--- src/rtl/dsp_pkg.sv ---
// Shared DSP constants for the transmit channel: source modes, PRBS9 definition,
// S(8,6) unity tap and output saturation limits.
package dsp_pkg;

    localparam logic [1:0] MODE_PRBS    = 2'b00;
    localparam logic [1:0] MODE_CONST   = 2'b01;
    localparam logic [1:0] MODE_IMPULSE = 2'b10;
    localparam logic [1:0] MODE_ZERO    = 2'b11;

    // x^9 + x^5 + 1: feedback is s[8] ^ s[4]
    localparam int         PRBS9_FB_TAP = 4;
    localparam logic [8:0] PRBS9_SEED   = 9'h1FF;

    localparam int TAP_UNITY   = 64;
    localparam int OUT_SAT_MAX = 1023;
    localparam int OUT_SAT_MIN = -1024;

    typedef logic signed [1:0] sym_t;
    localparam sym_t SYM_POS  = 2'sb01;
    localparam sym_t SYM_ZERO = 2'sb00;
    localparam sym_t SYM_NEG  = 2'sb11;

endpackage

--- src/rtl/prbs9_gen.sv ---
// PRBS9 source: presents s[8] as the current bit and steps the LFSR when enabled.
module prbs9_gen
    import dsp_pkg::*;
#(
    parameter logic [8:0] SEED = PRBS9_SEED
) (
    input  logic clockdsp,
    input  logic soft_reset_n,
    input  logic en,
    output logic prbs_bit
);

    logic [8:0] state;

    // NOTE: clocked state uses non-blocking assignments so every flop samples pre-edge values.
    always_ff @(posedge clockdsp) begin
        if (!soft_reset_n) begin
            state <= SEED;
        end else if (en) begin
            state <= {state[7:0], state[8] ^ state[PRBS9_FB_TAP]};
        end
    end

    assign prbs_bit = state[8];

endmodule

--- src/rtl/tx_channel.sv ---
// Ternary symbol source feeding a multiplier-free channel FIR with double-buffered
// taps, saturating output stage and clipped-sample counter.
module tx_channel
    import dsp_pkg::*;
#(
    parameter int         N_TAPS    = 4,
    parameter int         COEF_BW   = 8,
    parameter int         OUT_BW    = 11,
    parameter logic [8:0] PRBS_SEED = PRBS9_SEED
) (
    input  logic               clockdsp,
    input  logic               soft_reset_n,
    input  logic               i_en,
    input  logic [1:0]         i_mode,
    input  logic               i_coef_we,
    input  logic [1:0]         i_coef_addr,
    input  logic [COEF_BW-1:0] i_coef_data,
    input  logic               i_coef_commit,
    input  logic               i_sat_clr,
    output logic [OUT_BW-1:0]  o_data,
    output logic               o_valid,
    output logic [15:0]        o_sat_count
);

    localparam int SUM_BW = COEF_BW + $clog2(N_TAPS);
    localparam int SCL_BW = SUM_BW + 2;
    localparam logic signed [SCL_BW-1:0] SAT_HI = SCL_BW'(OUT_SAT_MAX);
    localparam logic signed [SCL_BW-1:0] SAT_LO = SCL_BW'(OUT_SAT_MIN);

    logic signed [COEF_BW-1:0] shadow_tap  [N_TAPS];
    logic signed [COEF_BW-1:0] shadow_next [N_TAPS];
    logic signed [COEF_BW-1:0] active_tap  [N_TAPS];
    sym_t                      x           [N_TAPS];
    sym_t                      x_next      [N_TAPS];

    logic                      prbs_bit;
    logic                      impulse_armed;
    sym_t                      sym;
    logic signed [SUM_BW-1:0]  sum_next;
    logic signed [SUM_BW-1:0]  sum_q;
    logic signed [SCL_BW-1:0]  scaled;
    logic                      clip_hi;
    logic                      clip_lo;
    logic [OUT_BW-1:0]         sat_data;
    logic                      valid_d1;

    prbs9_gen #(.SEED(PRBS_SEED)) u_prbs (
        .clockdsp     (clockdsp),
        .soft_reset_n (soft_reset_n),
        .en           (i_en && (i_mode == MODE_PRBS)),
        .prbs_bit     (prbs_bit)
    );

    // NOTE: every always_comb output gets a default first, so no path can infer a latch.
    always_comb begin
        sym = SYM_ZERO;
        unique case (i_mode)
            MODE_PRBS:    sym = prbs_bit ? SYM_NEG : SYM_POS;
            MODE_CONST:   sym = SYM_POS;
            MODE_IMPULSE: sym = impulse_armed ? SYM_POS : SYM_ZERO;
            default:      sym = SYM_ZERO;
        endcase
    end

    // A simultaneous write and commit must land the new write in the active set.
    always_comb begin
        shadow_next = shadow_tap;
        if (i_coef_we) shadow_next[i_coef_addr] = i_coef_data;
    end

    always_comb begin
        x_next[0] = sym;
        for (int k = 1; k < N_TAPS; k++) x_next[k] = x[k-1];
    end

    // Ternary symbols reduce each product to add, subtract or skip.
    always_comb begin
        sum_next = '0;
        for (int k = 0; k < N_TAPS; k++) begin
            if (x_next[k] == SYM_POS)      sum_next = sum_next + SUM_BW'(active_tap[k]);
            else if (x_next[k] == SYM_NEG) sum_next = sum_next - SUM_BW'(active_tap[k]);
        end
    end

    assign scaled   = {sum_q, 2'b00};
    assign clip_hi  = scaled > SAT_HI;
    assign clip_lo  = scaled < SAT_LO;
    assign sat_data = clip_hi ? OUT_BW'(OUT_SAT_MAX) :
                      clip_lo ? OUT_BW'(OUT_SAT_MIN) : scaled[OUT_BW-1:0];

    // NOTE: the tap arrays are reset because the channel must start as a known pass-through.
    always_ff @(posedge clockdsp) begin
        if (!soft_reset_n) begin
            for (int k = 0; k < N_TAPS; k++) begin
                shadow_tap[k] <= (k == 0) ? COEF_BW'(TAP_UNITY) : '0;
                active_tap[k] <= (k == 0) ? COEF_BW'(TAP_UNITY) : '0;
            end
        end else begin
            shadow_tap <= shadow_next;
            if (i_coef_commit) active_tap <= shadow_next;
        end
    end

    always_ff @(posedge clockdsp) begin
        if (!soft_reset_n) begin
            for (int k = 0; k < N_TAPS; k++) x[k] <= SYM_ZERO;
            sum_q         <= '0;
            impulse_armed <= 1'b1;
        end else begin
            if (i_en) begin
                x     <= x_next;
                sum_q <= sum_next;
            end
            if (i_mode != MODE_IMPULSE) impulse_armed <= 1'b1;
            else if (i_en)              impulse_armed <= 1'b0;
        end
    end

    always_ff @(posedge clockdsp) begin
        if (!soft_reset_n) begin
            valid_d1    <= 1'b0;
            o_valid     <= 1'b0;
            o_data      <= '0;
            o_sat_count <= '0;
        end else begin
            valid_d1 <= i_en;
            o_valid  <= valid_d1;
            if (valid_d1) o_data <= sat_data;
            if (i_sat_clr) begin
                o_sat_count <= '0;
            end else if (valid_d1 && (clip_hi || clip_lo) && (o_sat_count != 16'hFFFF)) begin
                o_sat_count <= o_sat_count + 16'd1;
            end
        end
    end

endmodule
--- config.mk ---
export PLATFORM = asap7
export DESIGN_NAME = tx_channel
export DESIGN_NICKNAME = d
export VERILOG_FILES = /design/src/rtl/dsp_pkg.sv /design/src/rtl/prbs9_gen.sv /design/src/rtl/tx_channel.sv
export SDC_FILE = /design/constraint.sdc
export NUM_CORES = 1
export LEC_CHECK = 0
export BUFFER_PORTS_ARGS = -buffer_cell BUFx4_ASAP7_75t_R
export CORE_MARGIN = 1.2
export CORE_UTILIZATION = 34
export CORNER = BC
export DETAILED_ROUTE_END_ITERATION = 10
export SLEW_MARGIN = 20
export SYNTH_ARGS = -nofsm -noshare
export SYNTH_HDL_FRONTEND = slang
export SYNTH_SLANG_ARGS = --single-unit
--- constraint.sdc ---
# times in ps, capacitances in fF
create_clock -name clockdsp -period 1010 [get_ports clockdsp]
set_input_delay 202 -clock clockdsp [delete_from_list [all_inputs] [get_ports clockdsp]]
set_output_delay 202 -clock clockdsp [all_outputs]
set_load 2 [all_outputs]
==> impl_metrics.env <==
export IMPL_dp_cells=1063
export IMPL_area_delta_synth_final_pct=7.737
export IMPL_p_int_w=0.0003750
export IMPL_finalHoldViolCount=0
export IMPL_synthArstFlopShare_pct=0
export IMPL_fin_setup_tns_ps=0
export IMPL_cts_tree="done"
export IMPL_preCtsSetupSlack_ps=120.6
export IMPL_arrival_ps=879
export IMPL_routed_wl_mm=2.213
export IMPL_setup_slack_ps=180.7
export IMPL_ir_worst_vdd_v=0.001458
export IMPL_cts_root_buf="BUFx4"
export IMPL_clock_fmax_mhz=1206
export IMPL_netlist_area_sq_um=115.7
export IMPL_total_power_w=0.0005467
export IMPL_seqPwrFrac_pct=36.6
export IMPL_final_cell_count_no_fill=1095
export IMPL_overflow=0
export IMPL_setup_violations=0
export IMPL_place_gp_congestion=0.5669
export IMPL_setup_worst_path_class="in -> reg"
export IMPL_r2r_slack_ps=273
export IMPL_netlist_area_leader_share_pct=29.73
export IMPL_cp_max_fo=8
export IMPL_max_stage_delay_ps=37
export IMPL_synth_top_area_cell="DFFHQNx1"
export IMPL_end_kind="flip-flop"
export IMPL_cts_path_max_buffers=2
export IMPL_drtAntennaViolNets=0
export IMPL_drc_errors=0
export IMPL_layout_drive_gt1_share_pct=31.43
export IMPL_worst_setup_path_start_kind="input pin"
export IMPL_final_common_cell="DFFHQNx1"
export IMPL_wire_per_inst_microns=2.021
export IMPL_synth_fp_nets=990
export IMPL_comb_power_share_pct=25.0
export IMPL_clock_sinks=118
export IMPL_grt_max_degree=81
export IMPL_yosys_most_used_dff="DFFHQNx1"
export IMPL_switching_share_pct=31.39
export IMPL_worstSkewPairLatency_ps=66
export IMPL_detail_route_iter0_violations=196
export IMPL_grt_pass1_vias=7156
export IMPL_vias=7923
export IMPL_cts_resized=0
export IMPL_firstDrtPassIters=4
export IMPL_cts_setup_buffers=0
export IMPL_drv_slew=0
export IMPL_ys_warn_count=1
export IMPL_cts_hold_buf=0
export IMPL_viasPerCell=7.236
export IMPL_synthTopCellsByArea="DFFHQNx1, NAND2x1, OA211x2"
export IMPL_synth_distinct_cells=47
export IMPL_power_density_nw_per_um2=4385
export IMPL_ios=46
export IMPL_r2r_cells=28
export IMPL_syn_inst=945
export IMPL_dp_hpwl_mm=1.650
export IMPL_p_leak_nw=81.11
export IMPL_die_area_sq_um=434.6
export IMPL_rows=67
export IMPL_die_h_microns=20.85
export IMPL_slew_limit_headroom_pct=55.68
export IMPL_nets=993
export IMPL_clkPwrFrac_pct=38.3
export IMPL_cts_inserted_buffers=17
export IMPL_htreeDepth=4
export IMPL_skew_ps=6.476
export IMPL_rsz0062_at_grt="false"
export IMPL_layout_common_cells="DFFHQNx1, INVx1, NAND2x1"
export IMPL_grt_pass1_wl_mm=3.551
export IMPL_avgSynthCellArea_sq_um=0.1225
export IMPL_initial_core_util_pct=34.84
export IMPL_fin_crit_sh_pct=82.11
export IMPL_worst_pin_slew_ps=141.8
export IMPL_crit_slowest_cell="OA211x2"
export IMPL_fin_crit_ps=829.3
export IMPL_hold_depth=1
export IMPL_required_ps=1059
export IMPL_port_buffers=45
export IMPL_grt_usage_pct=6.314
export IMPL_antenna_cells=0
export IMPL_yosysSeqAreaShare_pct=29.73
export IMPL_drv_cap=0
export IMPL_hold_class="reg -> reg"
export IMPL_coreArea_sq_um=332.1
export IMPL_die_w_microns=20.85
export IMPL_status="finished clean"
export IMPL_p_switching_w=0.0001716
export IMPL_synth_seq_cells=118
export IMPL_cts_reportedPaths_clkPinSlew_ps=11
==> cell families (layout without fill, tap and decap cells) <==
logic type,after synthesis,after routing,share of synthesized area (%)
adders and majority gates,48,48,7.144
DFF,118,118,29.73
buffers and inverters,175,191,8.845
xor gates and xnor gates,25,25,3.465
and+or+nand+nor,332,332,26.22
AOI/OAI and AO/OA,247,247,24.59
==> critical path: cells and delay by family <==
family	cells	cell delay, ps
fa+ha+maj	6	163
compound gates	9	220
simple gates	7	158
xor+xnor	2	59
buf+inv	5	70
==> worst paths after layout <==
| check | from | to |
|---|---|---|
| worst min-delay path | o_sat_count[15] | o_sat_count[15] |
| worst max-delay path | i_mode[1] | sum_q[8] |
| worst min register to register | o_sat_count[15] | o_sat_count[15] |
| worst max register to register | active_tap[25] | sum_q[8] |
==> cell usage after synthesis, drive strengths merged (3+ instances only) <==
master and n:
BUF 62, INV 113, AND2 58, AO211 4, OA21 19, AO221 11
OA211 68, AO21 81, NAND2 108, XOR2 3, OR4 21, OAI21 12
AOI211 6, AND5 3, OR2 12, AND3 35, DFFHQN 118, NOR3 5
OA31 4, NOR2 48, OAI22 3, AOI21 28, XNOR2 22, OR3 32
MAJ 21, FA 27, AND4 6
==> stage by stage <==
stage          util [%]  area [sq um]  hold WS (ps)
2_1_floorplan         -         115.7         37.07
3_3_place_gp      35.85         119.1         38.62
3_5_place_dp      35.85         119.1         38.93
4_1_cts           37.54         124.7         39.19
5_1_grt           37.54         124.7         40.94
6_report          37.54         124.7         38.90
==> power by group through the flow <==
stage	clock [W]	sequential [W]	combinational [W]
2_1_floorplan	0	0.000198	0.000133
3_3_place_gp	0	0.000206	0.000136
3_5_place_dp	0	0.000206	0.000137
4_1_cts	0.000212	0.000200	0.000137
5_1_grt	0.000218	0.000201	0.000143
6_report	0.000210	0.000200	0.000137
==> sequential cells by signal, indices dropped and copies added (netlist names) <==
signal and cells:
x 6, active_tap 32, o_sat_count 16, o_valid 1, u_prbs.state 9, shadow_tap 32
impulse_armed 1, sum_q 10, valid_d1 1, o_data 10
==> final cells by class <==
cell class	instances	area (sq um)
flip-flops and latches	118	34.41
fillers	1571	207.5
clock buffers	21	4.155
repair buffers	46	4.680
inverters	113	4.986
well taps	134	3.907
multi-input cells	652	71.08
clock inverters	11	1.458
==> metal layers <==
metal	GRT usage [%]	up-vias	routed length, microns
M5	1.814	0	54
M3	12.49	274	1088
M4	1.618	45	114
M6	0	0	0
M2	14.77	4446	955
M7	0	-	0
M1	-	3158	-
Power figures use the tool's default switching activity.
